[src/rtl/piso_serializer_if.sv]
// piso_serializer_if: parallel-word handshake plus serial output bundle.
// par_in/par_valid/par_ready in; data_out/out_valid/frame_start out (slave = serializer).
interface piso_serializer_if #(
  parameter int WIDTH = 8
);
  logic [WIDTH-1:0] par_in;
  logic             par_valid;
  logic             par_ready;
  logic             data_out;
  logic             out_valid;
  logic             frame_start;

  modport master (
    output par_in,
    output par_valid,
    input  par_ready,
    input  data_out,
    input  out_valid,
    input  frame_start
  );

  modport slave (
    input  par_in,
    input  par_valid,
    output par_ready,
    output data_out,
    output out_valid,
    output frame_start
  );
endinterface

[src/rtl/piso_serializer.sv]
// piso_serializer: parallel-in serial-out shifter, 1-cycle latency, gapless frames.
// Ports: clk, rst (sync, active-high), bus (slave modport). Macro PISO_SERIALIZER_PARITY_EN adds even parity bit.
module piso_serializer #(
  parameter int WIDTH     = 8,
  parameter int MSB_FIRST = 0
) (
  input logic               clk,
  input logic               rst,
  piso_serializer_if.slave  bus
);

  localparam int CW = $clog2(WIDTH + 1);

`ifdef PISO_SERIALIZER_PARITY_EN
  localparam int FLEN = WIDTH + 1;
  localparam logic [CW-1:0] LAST_D = CW'(WIDTH - 1);
`else
  localparam int FLEN = WIDTH;
`endif

  localparam logic [CW-1:0] LAST = CW'(FLEN - 1);

  typedef enum logic {
    IDLE  = 1'b0,
    SHIFT = 1'b1
  } state_t;

  state_t           r_state;
  state_t           w_state_nxt;
  logic [WIDTH-1:0] r_shreg;
  logic [WIDTH-1:0] w_shreg_nxt;
  logic [CW-1:0]    r_cnt;
  logic [CW-1:0]    w_cnt_nxt;
  logic             r_data_out;
  logic             w_data_nxt;
  logic             r_out_valid;
  logic             w_valid_nxt;
  logic             r_frame_start;
  logic             w_fs_nxt;
  logic             w_last;
  logic             w_ready;
  logic             w_accept;

`ifdef PISO_SERIALIZER_PARITY_EN
  logic             r_par;
  logic             w_par_nxt;
`endif

  // Next bit to emit and the word left after removing it.
  function automatic logic head(input logic [WIDTH-1:0] w);
    return (MSB_FIRST != 0) ? w[WIDTH-1] : w[0];
  endfunction

  function automatic logic [WIDTH-1:0] tail(input logic [WIDTH-1:0] w);
    return (MSB_FIRST != 0) ? {w[WIDTH-2:0], 1'b0}
                            : {1'b0, w[WIDTH-1:1]};
  endfunction

  assign w_last   = (r_state == SHIFT) && (r_cnt == LAST);
  assign w_ready  = (r_state == IDLE) || w_last;
  assign w_accept = bus.par_valid && w_ready;

  always_comb begin
    w_state_nxt = r_state;
    w_shreg_nxt = r_shreg;
    w_cnt_nxt   = r_cnt;
    w_data_nxt  = r_data_out;
    w_valid_nxt = r_out_valid;
    w_fs_nxt    = 1'b0;
`ifdef PISO_SERIALIZER_PARITY_EN
    w_par_nxt   = r_par;
`endif
    if (w_accept) begin
      // First bit goes straight to the output register.
      w_state_nxt = SHIFT;
      w_shreg_nxt = tail(bus.par_in);
      w_cnt_nxt   = '0;
      w_data_nxt  = head(bus.par_in);
      w_valid_nxt = 1'b1;
      w_fs_nxt    = 1'b1;
`ifdef PISO_SERIALIZER_PARITY_EN
      w_par_nxt   = ^bus.par_in;
`endif
    end else begin
      unique case (r_state)
        IDLE: begin
          w_data_nxt  = 1'b0;
          w_valid_nxt = 1'b0;
        end
        SHIFT: begin
          if (w_last) begin
            w_state_nxt = IDLE;
            w_cnt_nxt   = '0;
            w_data_nxt  = 1'b0;
            w_valid_nxt = 1'b0;
          end else begin
            w_cnt_nxt = r_cnt + 1'b1;
`ifdef PISO_SERIALIZER_PARITY_EN
            if (r_cnt == LAST_D) begin
              w_data_nxt = r_par;
            end else begin
              w_data_nxt  = head(r_shreg);
              w_shreg_nxt = tail(r_shreg);
            end
`else
            w_data_nxt  = head(r_shreg);
            w_shreg_nxt = tail(r_shreg);
`endif
          end
        end
      endcase
    end
  end

  always_ff @(posedge clk) begin
    if (rst) begin
      r_state       <= IDLE;
      r_shreg       <= '0;
      r_cnt         <= '0;
      r_data_out    <= 1'b0;
      r_out_valid   <= 1'b0;
      r_frame_start <= 1'b0;
`ifdef PISO_SERIALIZER_PARITY_EN
      r_par         <= 1'b0;
`endif
    end else begin
      r_state       <= w_state_nxt;
      r_shreg       <= w_shreg_nxt;
      r_cnt         <= w_cnt_nxt;
      r_data_out    <= w_data_nxt;
      r_out_valid   <= w_valid_nxt;
      r_frame_start <= w_fs_nxt;
`ifdef PISO_SERIALIZER_PARITY_EN
      r_par         <= w_par_nxt;
`endif
    end
  end

  assign bus.par_ready   = w_ready;
  assign bus.data_out    = r_data_out;
  assign bus.out_valid   = r_out_valid;
  assign bus.frame_start = r_frame_start;

endmodule

[src/flat_wrapper.sv]
// flat-port wrapper written by rule: the top's interface ports become plain ports
module piso_serializer_flat 
#(
  parameter int WIDTH     = 8,
  parameter int MSB_FIRST = 0
)
  (clk, rst, bus_par_in, bus_par_valid, bus_par_ready, bus_data_out, bus_out_valid, bus_frame_start);
  piso_serializer_if #(.WIDTH(WIDTH)) bus_i ();
  input logic clk;
  input logic rst;
  input wire logic [$bits(bus_i.par_in)-1:0] bus_par_in;
  input wire logic [$bits(bus_i.par_valid)-1:0] bus_par_valid;
  output wire logic [$bits(bus_i.par_ready)-1:0] bus_par_ready;
  output wire logic [$bits(bus_i.data_out)-1:0] bus_data_out;
  output wire logic [$bits(bus_i.out_valid)-1:0] bus_out_valid;
  output wire logic [$bits(bus_i.frame_start)-1:0] bus_frame_start;
  assign bus_i.par_in = bus_par_in;
  assign bus_i.par_valid = bus_par_valid;
  assign bus_par_ready = bus_i.par_ready;
  assign bus_data_out = bus_i.data_out;
  assign bus_out_valid = bus_i.out_valid;
  assign bus_frame_start = bus_i.frame_start;
  piso_serializer #(.WIDTH(WIDTH), .MSB_FIRST(MSB_FIRST)) u_core (.clk(clk), .rst(rst), .bus(bus_i));
endmodule
[config.mk]
export PLATFORM = asap7
export DESIGN_NAME = piso_serializer_flat
export DESIGN_NICKNAME = d
export VERILOG_FILES = /design/src/rtl/piso_serializer_if.sv /design/src/rtl/piso_serializer.sv /design/src/flat_wrapper.sv
export SDC_FILE = /design/constraint.sdc
export NUM_CORES = 1
export LEC_CHECK = 0
export ABC_AREA = 1
export BUFFER_PORTS_ARGS = -buffer_cell BUFx2_ASAP7_75t_R
export CAP_MARGIN = 10
export CORE_AREA = 3 3 9.3 7.6
export CORNER = TC
export DETAILED_ROUTE_END_ITERATION = 7
export DIE_AREA = 0 0 12.3 10.6
export PLACE_DENSITY = 0.63
export SLEW_MARGIN = 10
export SYNTH_ARGS = -nofsm -noshare
export SYNTH_HDL_FRONTEND = slang
export SYNTH_SLANG_ARGS = --single-unit
[constraint.sdc]
# times in ps, capacitances in fF
create_clock -name clk -period 190 [get_ports clk]
set_input_delay 9.5 -clock clk [delete_from_list [all_inputs] [get_ports clk]]
set_output_delay 9.5 -clock clk [all_outputs]
set_load 5 [all_outputs]
==> results of run 1 <==
[cell usage in the layout (no fill, tap or decap), drive strengths merged]
cell    netlist  final
AND4          4      4
AOI21        14     14
BUF           2     55
DFFHQN       15     15
INV          20     20
NAND2        17     17
NOR2         10     10
OA21          1      1
OAI21         2      2
OAI22         1      1
OR3           1      1
[cell families (layout without fill, tap and decap cells)]
family / Yosys count / after routing / share of synthesized area
simple gates: 32 / 32 / 0.2915
buf+inv: 22 / 75 / 0.1080
compound gates: 18 / 18 / 0.1957
flops: 15 / 15 / 0.4049
[cell usage after synthesis]
| library cell | instances |
|---|---|
| OAI21x1 | 2 |
| BUFx6f | 1 |
| DFFHQNx1 | 15 |
| OA21x2 | 1 |
| INVx1 | 17 |
| NOR2x2 | 3 |
| NOR2x1 | 7 |
| INVx2 | 2 |
| AND4x1 | 4 |
| OAI22x1 | 1 |
| AOI21x1 | 14 |
| NAND2x1 | 15 |
| BUFx3 | 1 |
| OR3x1 | 1 |
| NAND2x2 | 2 |
| INVx3 | 1 |
[where the power goes]
part | internal [mW] | switching (mW) | total, mW
logic | 0.0234 | 0.0250 | 0.0484
clock network | 0.0684 | 0.0335 | 0.102
registers | 0.0983 | 0.00273 | 0.101
[worst max path at each step]
stage	startpoint	endpoint	slack, ps	cells after the start
after floorplan	u_core.r_cnt[0]	u_core.r_cnt[0]	-12	6
after global placement	u_core.r_cnt[3]	u_core.r_shreg[4]	-11	6
after detailed placement	u_core.r_cnt[3]	u_core.r_shreg[4]	-14	6
after CTS	u_core.r_cnt[1]	bus_par_ready	-20	5
after global routing	u_core.r_cnt[1]	bus_par_ready	-25	5
final	u_core.r_cnt[0]	bus_par_ready	-17	5
[sequential cells by signal, summed over array words and instances, names as in the netlist]
signal,cells
u_core.bus.frame_start,1
u_core.r_shreg,7
u_core.bus.data_out,1
u_core.r_cnt,4
u_core.r_state,1
u_core.bus.out_valid,1
[layout make-up]
cell class,instances,share of cell area
inverter,20,0.05664
clock buffer,4,0.03982
timing repair buffer,51,0.2549
multi-input combinational,50,0.3265
sequential,15,0.2655
tap,32,0.05664
[worst max-delay path: stages, from the launching register on]
cell      delay [ps]
DFFHQNx1          66
NOR2x2            20
INVx2             12
OAI21x1           12
BUFx3             23
BUFx6f            19
[layer usage]
layer	up-vias	track usage	wire, um
M1	372	-	-
M2	418	0.03909	80
M3	21	0.04115	98
M4	8	0.02016	26
M5	0	0.008822	10
M6	0	0	0
M7	-	0	0
[per-stage QoR]
step,hold WS (ps),util,setup slack [ps]
floorplan,12.47,-,-11.81
global placement,31.35,0.5027,-11.06
detailed placement,32.16,0.5027,-13.92
CTS,0.4030,0.6067,-20.12
global route,0.7391,0.6088,-25.19
finish,1.602,0.6088,-17.48
[timing repair]
| action | in CTS | in global routing |
|---|---|---|
| setup buffers | 10 | 0 |
| pin swaps | 9 | 4 |
| resized for setup | 5 | 1 |
| hold endpoints to repair | 12 | 0 |
| hold buffers | 17 | 0 |
| setup endpoints to repair | 14 | 15 |
==> flow_metrics.py, run 1 <==
metrics = {
    "status": {
        "status": "complete, but fails checks",
        "violations": "setup timing",
    },
    "detailed_routing": {
        "vias": 819,
        "final_antenna_net_count": 0,
        "routed_via_density": 4.762,
        "drc_errors": 0,
        "wirelength_um": 215,
        "first_iter_violations": 1,
        "first_pass_iters": 4,
        "wl_per_cell_um": 1.250,
    },
    "sta": {
        "finalCriticalPeriod_ps": 207.5,
        "tightest_slew_ps": 47.58,
        "timing.fmax_mhz": 4820,
        "fin_crit_sh": 1.092,
        "slew_headroom": 0.8513,
        "setup_violations": 15,
        "totalNegativeSetupSlack_ps": -169.8,
        "slew_viol_final": 0,
        "timing.final.ws_setup_ps": -17.48,
        "hold_violations": 0,
        "rsz0062_at_grt": "yes",
        "skew_ps": 4.115,
    },
    "die": {
        "die_w_um": 12.30,
        "die_h_um": 10.60,
        "start_util": 0.3993,
        "core.rowCount": 16,
        "core-area_sq_um": 27.06,
        "fp.dieArea_sq_um": 130.4,
        "ios": 15,
    },
    "setup_path": {
        "end_kind": "output port",
        "timing.rr.start": "u_core.r_cnt[0]",
        "criticalPathCategory": "register to output port",
        "startpoint_type": "register",
        "worst_r2r_path_depth": 7,
        "crit_fanout": 2,
        "rrSetupSlack_ps": -16,
        "cp.required_ps": 181,
        "timing.rr.end": "u_core.bus.out_valid",
        "cp.arrival_ps": 198,
    },
    "yosys": {
        "netlist.area_leader.share": 0.4049,
        "ys_ff_latch": 15,
        "ys_seq_area_frac": 0.4049,
        "syn_area_sq_um": 10.80,
        "synth_cells": 87,
        "syn_nets": 98,
        "yosysWarnings": 1,
        "syn_avg_cell_area_sq_um": 0.1242,
        "ys_types": 16,
        "yosys.area.top_type": "DFFHQNx1",
        "synthTopCellsByArea": "DFFHQNx1 40%, AOI21x1 15%, NAND2x1 12%",
    },
    "hold_path": {
        "min_path_type": "input pin to register",
        "min_path_cells": 4,
        "hold_path_end": "u_core.r_shreg[1]",
        "min_from": "bus_par_in[2]",
    },
    "clocking": {
        "cts_buffers": 3,
        "cts_root_buffer": "BUFx2",
        "clock_sinks": 15,
        "h-tree-depth": 1,
        "cts.clk_slew.worst_paths_ps": 29,
        "clock_path_buffers": 2,
        "cts_tree": "built",
        "clkLatencyLatePin_ps": 45,
    },
    "finish": {
        "multi_input_area_sq_um": 5.380,
        "final_area_sq_um": 16.48,
        "regArea_sq_um": 4.374,
        "final_nets": 152,
        "final_cells": 172,
        "area_delta_synth_final_pct": 52.49,
        "nFillCells": 136,
        "layout-drive-gt1-share": 0.4714,
        "diodes": 0,
    },
    "placement": {
        "io_buffer_count": 14,
        "dpl.hpwl_um": 166.5,
        "postPlaceCellArea_sq_um": 13.60,
        "dp_cells": 142,
        "gp_congestion": 0.4602,
    },
    "global_routing": {
        "track_usage": 0.02213,
        "grt-ovfl-total": 0,
        "grt_pass1_vias": 810,
        "grt_max_degree": 11,
        "grt_pass1_wl_um": 365,
    },
    "pwr": {
        "ir_worst_vdd_uv": 4322,
        "p_leak_nw": 15.07,
        "powerDensity_mw_per_mm2": 15260,
        "finalPower_uw": 251.4,
    },
    "job": {
        "cap_violations": 0,
    },
}
No activity file was read; power rests on OpenSTA's default activity.
==> inputs of run 2 (changes only) <==
--- a/config.mk
+++ b/config.mk
@@ -12,6 +12,7 @@
 export CORNER = TC
 export DETAILED_ROUTE_END_ITERATION = 7
 export DIE_AREA = 0 0 12.3 10.6
+export GPL_ROUTABILITY_DRIVEN = 0
 export PLACE_DENSITY = 0.63
 export SLEW_MARGIN = 10
 export SYNTH_ARGS = -nofsm -noshare
==> constraint.sdc (replaced) <==
# times in ps, capacitances in fF
create_clock -name clk -period 190 [get_ports clk]
set_input_delay 9.5 -clock clk [delete_from_list [all_inputs] [get_ports clk]]
set_output_delay 9.5 -clock clk [all_outputs]
set_load 10 [all_outputs]
==> flow_metrics.py, run 2 (same netlist as run 1, synthesis figures left out) <==
metrics = {
    "clocking": {
        "cts_root_buffer": "BUFx2",
        "cts_tree": "built",
        "clkLatencyLatePin_ps": 42,
        "clock_path_buffers": 2,
        "h-tree-depth": 1,
        "clock_sinks": 15,
        "cts.clk_slew.worst_paths_ps": 26,
        "cts_buffers": 3,
    },
    "hold_path": {
        "min_path_cells": 3,
        "hold_path_end": "u_core.r_shreg[6]",
        "min_from": "rst",
        "min_path_type": "input pin to register",
    },
    "detailed_routing": {
        "first_pass_iters": 2,
        "routed_via_density": 4.714,
        "wirelength_um": 201,
        "vias": 759,
        "wl_per_cell_um": 1.248,
        "drc_errors": 0,
        "final_antenna_net_count": 0,
        "first_iter_violations": 1,
    },
    "setup_path": {
        "slowest_stage": "DFFHQNx1",
        "startpoint_type": "register",
        "timing.rr.start": "u_core.r_cnt[1]",
        "criticalPathCategory": "register to output port",
        "rrSetupSlack_ps": -16,
        "cp.arrival_ps": 197,
        "cpPeakStageDelay_ps": 65,
        "cp.required_ps": 181,
        "end_kind": "output port",
        "crit_path_cell_trace": "NOR2x2 -> INVx2 -> OAI21x1 -> BUFx6f -> BUFx12f",
        "cp-startpoint": "u_core.r_cnt[1]",
        "worst_r2r_path_depth": 7,
        "crit_fanout": 2,
        "timing.rr.end": "u_core.bus.out_valid",
    },
    "die": {
        "ios": 15,
        "die_h_um": 10.60,
        "core.rowCount": 16,
        "fp.dieArea_sq_um": 130.4,
        "core-area_sq_um": 27.06,
        "die_w_um": 12.30,
        "start_util": 0.3993,
    },
    "pwr": {
        "seq_power_share": 0.502,
        "p_comb_frac": 0.253,
        "switchingPower_uw": 59.66,
        "finalPower_uw": 202.6,
        "intPower_uw": 142.9,
        "p_leak_nw": 14.13,
        "ir_worst_vdd_uv": 2514,
        "swShare": 0.2944,
        "powerDensity_mw_per_mm2": 12810,
        "pwr-share-clk": 0.245,
    },
    "global_routing": {
        "grt_pass1_vias": 771,
        "grt_max_degree": 9,
        "grt_pass1_wl_um": 341,
        "grt_use_m2": 0.03906,
        "m3_usage": 0.03292,
        "use_m4": 0.02200,
        "grt-busiest-layer": "M2",
        "track_usage": 0.02054,
        "grt-ovfl-total": 0,
    },
    "sta": {
        "fin_crit_sh": 1.086,
        "rsz0062_at_grt": "yes",
        "slew_headroom": 0.8387,
        "timing.hold.ws_ps": 2.646,
        "slew_viol_final": 0,
        "timing.fmax_mhz": 4847,
        "finalCriticalPeriod_ps": 206.3,
        "hold_violations": 0,
        "skew_ps": 2.742,
        "timing.final.ws_setup_ps": -16.32,
        "setup_violations": 9,
        "tightest_slew_ps": 51.61,
    },
    "finish": {
        "largest_register": "u_core.r_shreg",
        "final_cell_mix": "28 x BUFx2, 17 x INVx1, 15 x NAND2x1, 15 x DFFHQNx1, 14 x AOI21x1",
        "reg_top3": "u_core.r_shreg: 7 flops, u_core.r_cnt: 4 flops",
        "area_delta_synth_final_pct": 46.42,
        "final_nets": 141,
        "diodes": 0,
        "final_area_sq_um": 15.82,
        "final_common_cell": "BUFx2",
        "largest_reg_flops": 7,
        "layout-drive-gt1-share": 0.4574,
    },
    "status": {
        "status": "complete, but fails checks",
        "violations": "setup timing",
    },
    "placement": {
        "dpl.hpwl_um": 161.5,
        "io_buffer_count": 14,
        "postPlaceCellArea_sq_um": 13.37,
    },
    "job": {
        "cap_violations": 0,
    },
}
run 2: cell type report:
type                            instances  area, sq um
Clock buffer                            4       0.2916
Inverter                               20       0.9331
Timing Repair Buffer                   40        3.674
Tap cell                               32       0.9331
Fill cell                             131        11.24
Sequential cell                        15        4.374
Multi-Input combinational cell         50        5.613
run 2: critical path, delay by kind of cell (launching register included):
family                 cells  cell delay, ps
AOI/OAI and AO/OA          1              13
buffers and inverters      3              55
and+or+nand+nor            1              19
DFF                        1              65
run 2: power groups by stage:
stage / combinational [mW] / sequential [mW] / clock, mW
global route: 0.0537 / 0.102 / 0.0532
floorplan: 0.0279 / 0.105 / 0
finish: 0.0513 / 0.102 / 0.0495
global placement: 0.0397 / 0.105 / 0
detailed placement: 0.0398 / 0.105 / 0
CTS: 0.0491 / 0.101 / 0.0507
run 2: repair_timing:
action,in CTS,in global routing
pin swaps,2,5
endpoints found under the hold margin,12,0
setup buffers,5,1
endpoints found under the setup margin,13,15
gates resized for setup,5,6
hold buffers,11,0
run 2: per-stage QoR:
stage            util  TNS, ps  setup slack [ps]  cells
2_1_floorplan       -   -154.2            -16.72     87
3_3_place_gp   0.4941   -97.74            -10.65    140
3_5_place_dp   0.4941   -131.8            -15.64    140
4_1_cts        0.5663   -108.2            -15.05    160
5_1_grt        0.5846   -185.7            -24.07    161
6_report       0.5846   -103.5            -16.32    161
run 2: how the worst max path moves through the flow:
stage	to	slack (ps)
6_report	bus_par_ready	-16
5_1_grt	bus_par_ready	-24
4_1_cts	bus_par_ready	-15
3_5_place_dp	u_core.r_shreg[0]	-16
3_3_place_gp	u_core.r_shreg[0]	-11
2_1_floorplan	u_core.r_cnt[0]	-17
run 2: layer usage:
metal	wire length, um	part of all wire	up-vias
M1	-	-	350
M2	74	0.37	371
M3	83	0.41	28
M4	31	0.15	10
M5	12	0.060	0
M6	0	0	0
M7	0	0	-
==> inputs of run 3 (changes only) <==
--- a/config.mk
+++ b/config.mk
@@ -18,3 +18,4 @@
 export SYNTH_ARGS = -nofsm -noshare
 export SYNTH_HDL_FRONTEND = slang
 export SYNTH_SLANG_ARGS = --single-unit
+export TNS_END_PERCENT = 30
==> flow_metrics.py, run 3 (same netlist as run 1, synthesis figures left out) <==
metrics = {
    "status": {
        "status": "complete, but fails checks",
        "violations": "setup timing",
    },
    "detailed_routing": {
        "wl_m2_um": 81,
        "dr_wl_m4_um": 29,
        "final_antenna_net_count": 0,
        "highest_layer": "M5",
        "first_pass_iters": 3,
        "wl_per_cell_um": 1.307,
        "vias": 828,
        "drc_errors": 0,
        "m3WireLength_um": 93,
        "wirelength_um": 217,
        "routed_via_density": 4.988,
        "first_iter_violations": 6,
    },
    "sta": {
        "slew_headroom": 0.8395,
        "slew_viol_final": 0,
        "skew_ps": 3.267,
        "tightest_slew_ps": 51.35,
        "totalNegativeSetupSlack_ps": -164.0,
        "rsz0062_at_grt": "yes",
        "finalCriticalPeriod_ps": 208.3,
        "timing.final.ws_setup_ps": -18.31,
        "fin_crit_sh": 1.096,
        "hold_violations": 0,
        "timing.fmax_mhz": 4801,
        "setup_violations": 13,
    },
    "clocking": {
        "clock_sinks": 15,
        "cts_tree": "built",
        "clkLatencyLatePin_ps": 44,
        "clock_path_buffers": 2,
        "cts_buffers": 3,
        "cts.clk_slew.worst_paths_ps": 28,
        "cts_root_buffer": "BUFx2",
        "h-tree-depth": 1,
    },
    "finish": {
        "final_cell_mix": "28 x BUFx2, 17 x INVx1, 16 x BUFx3",
        "final_nets": 146,
        "largest_register": "u_core.r_shreg",
        "largest_reg_flops": 7,
        "regArea_sq_um": 4.374,
        "fin_util": 0.5857,
        "multi_input_area_sq_um": 5.380,
        "area_delta_synth_final_pct": 46.69,
        "reg_top3": "u_core.r_shreg: 7 flops, u_core.r_cnt: 4 flops",
        "layout-drive-gt1-share": 0.4478,
        "final_common_cell": "BUFx2",
        "diodes": 0,
        "nFillCells": 130,
    },
    "die": {
        "core-area_sq_um": 27.06,
        "fp.dieArea_sq_um": 130.4,
        "core.rowCount": 16,
        "ios": 15,
        "die_h_um": 10.60,
        "start_util": 0.3993,
        "die_w_um": 12.30,
    },
    "setup_path": {
        "crit_fanout": 2,
        "rrSetupSlack_ps": -15,
        "cp.arrival_ps": 199,
        "endpoint": "bus_par_ready",
        "timing.rr.end": "u_core.bus.out_valid",
        "cp.required_ps": 181,
        "cp-startpoint": "u_core.r_cnt[0]",
        "criticalPathCategory": "register to output port",
        "end_kind": "output port",
        "startpoint_type": "register",
        "worst_r2r_path_depth": 7,
        "timing.rr.start": "u_core.r_cnt[1]",
    },
    "pwr": {
        "p_leak_nw": 14.20,
        "ir_worst_vdd_uv": 3250,
        "powerDensity_mw_per_mm2": 13920,
        "finalPower_uw": 220.6,
    },
    "job": {
        "cap_violations": 0,
    },
    "placement": {
        "dpl.hpwl_um": 167.8,
        "io_buffer_count": 14,
    },
    "global_routing": {
        "grt_pass1_wl_um": 349,
        "grt_pass1_vias": 768,
        "track_usage": 0.02154,
        "grt_max_degree": 10,
        "grt-ovfl-total": 0,
    },
    "hold_path": {
        "min_path_type": "input pin to register",
        "min_from": "bus_par_in[4]",
    },
}
==> run 3: cell types whose count changed in the layout (fill, tap and decap cells not counted) <==
cell / delta
BUFx3: +5
NOR2x1: +4
NOR2x2: -4
BUFx12f: -2
BUFx10: +1
BUFx6f: +1
==> run 3: worst min-delay path by stage <==
stage | end | depth (start not counted)
after floorplan | u_core.bus.data_out | 2
after global placement | u_core.bus.data_out | 3
after detailed placement | u_core.bus.data_out | 3
after CTS | u_core.r_shreg[6] | 4
after global routing | u_core.r_shreg[5] | 4
final | u_core.r_shreg[3] | 4
==> run 3: timing repair <==
action	CTS	global route
hold buffers	12	0
resized for setup	5	1
setup buffers	6	1
hold endpoints to repair	12	0
pin swaps	3	5
setup endpoints to repair	13	15
==> run 3: power breakdown <==
part / switching (mW) / internal [mW]
Sequential: 0.00294 / 0.0984
Combinational: 0.0275 / 0.0225
Clock: 0.0310 / 0.0382
==> run 3: final cells by class <==
class / instances / area share
tap: 32 / 0.05888
timing repair buffer: 45 / 0.2401
clock buffer: 4 / 0.02668
sequential: 15 / 0.2760
multi-input combinational: 50 / 0.3395
inverter: 20 / 0.05888
==> run 3: per-stage QoR <==
stage	std cells	hold WS [ps]	instance area [sq um]	setup slack [ps]
3_5_place_dp	143	30.96	13.63	-16.06
4_1_cts	165	1.159	15.70	-18.59
3_3_place_gp	143	31.00	13.63	-10.59
6_report	166	1.713	15.85	-18.31
5_1_grt	166	0.4545	15.85	-26.30
2_1_floorplan	87	12.47	10.80	-16.72
==> run 3: metal layers <==
metal  up-vias  global-route usage
M7           -                   0
M2         424             0.03849
M6           0                   0
M1         360                   -
M5           0            0.008507
M3          34             0.03809
M4          10             0.02169
==> run 3: critical path, stage by stage (launching register included) <==
cell and delay [ps]:
DFFHQNx1 66, NOR2x2 17, INVx2 11, OAI21x1 15
BUFx3 22, BUFx6f 22
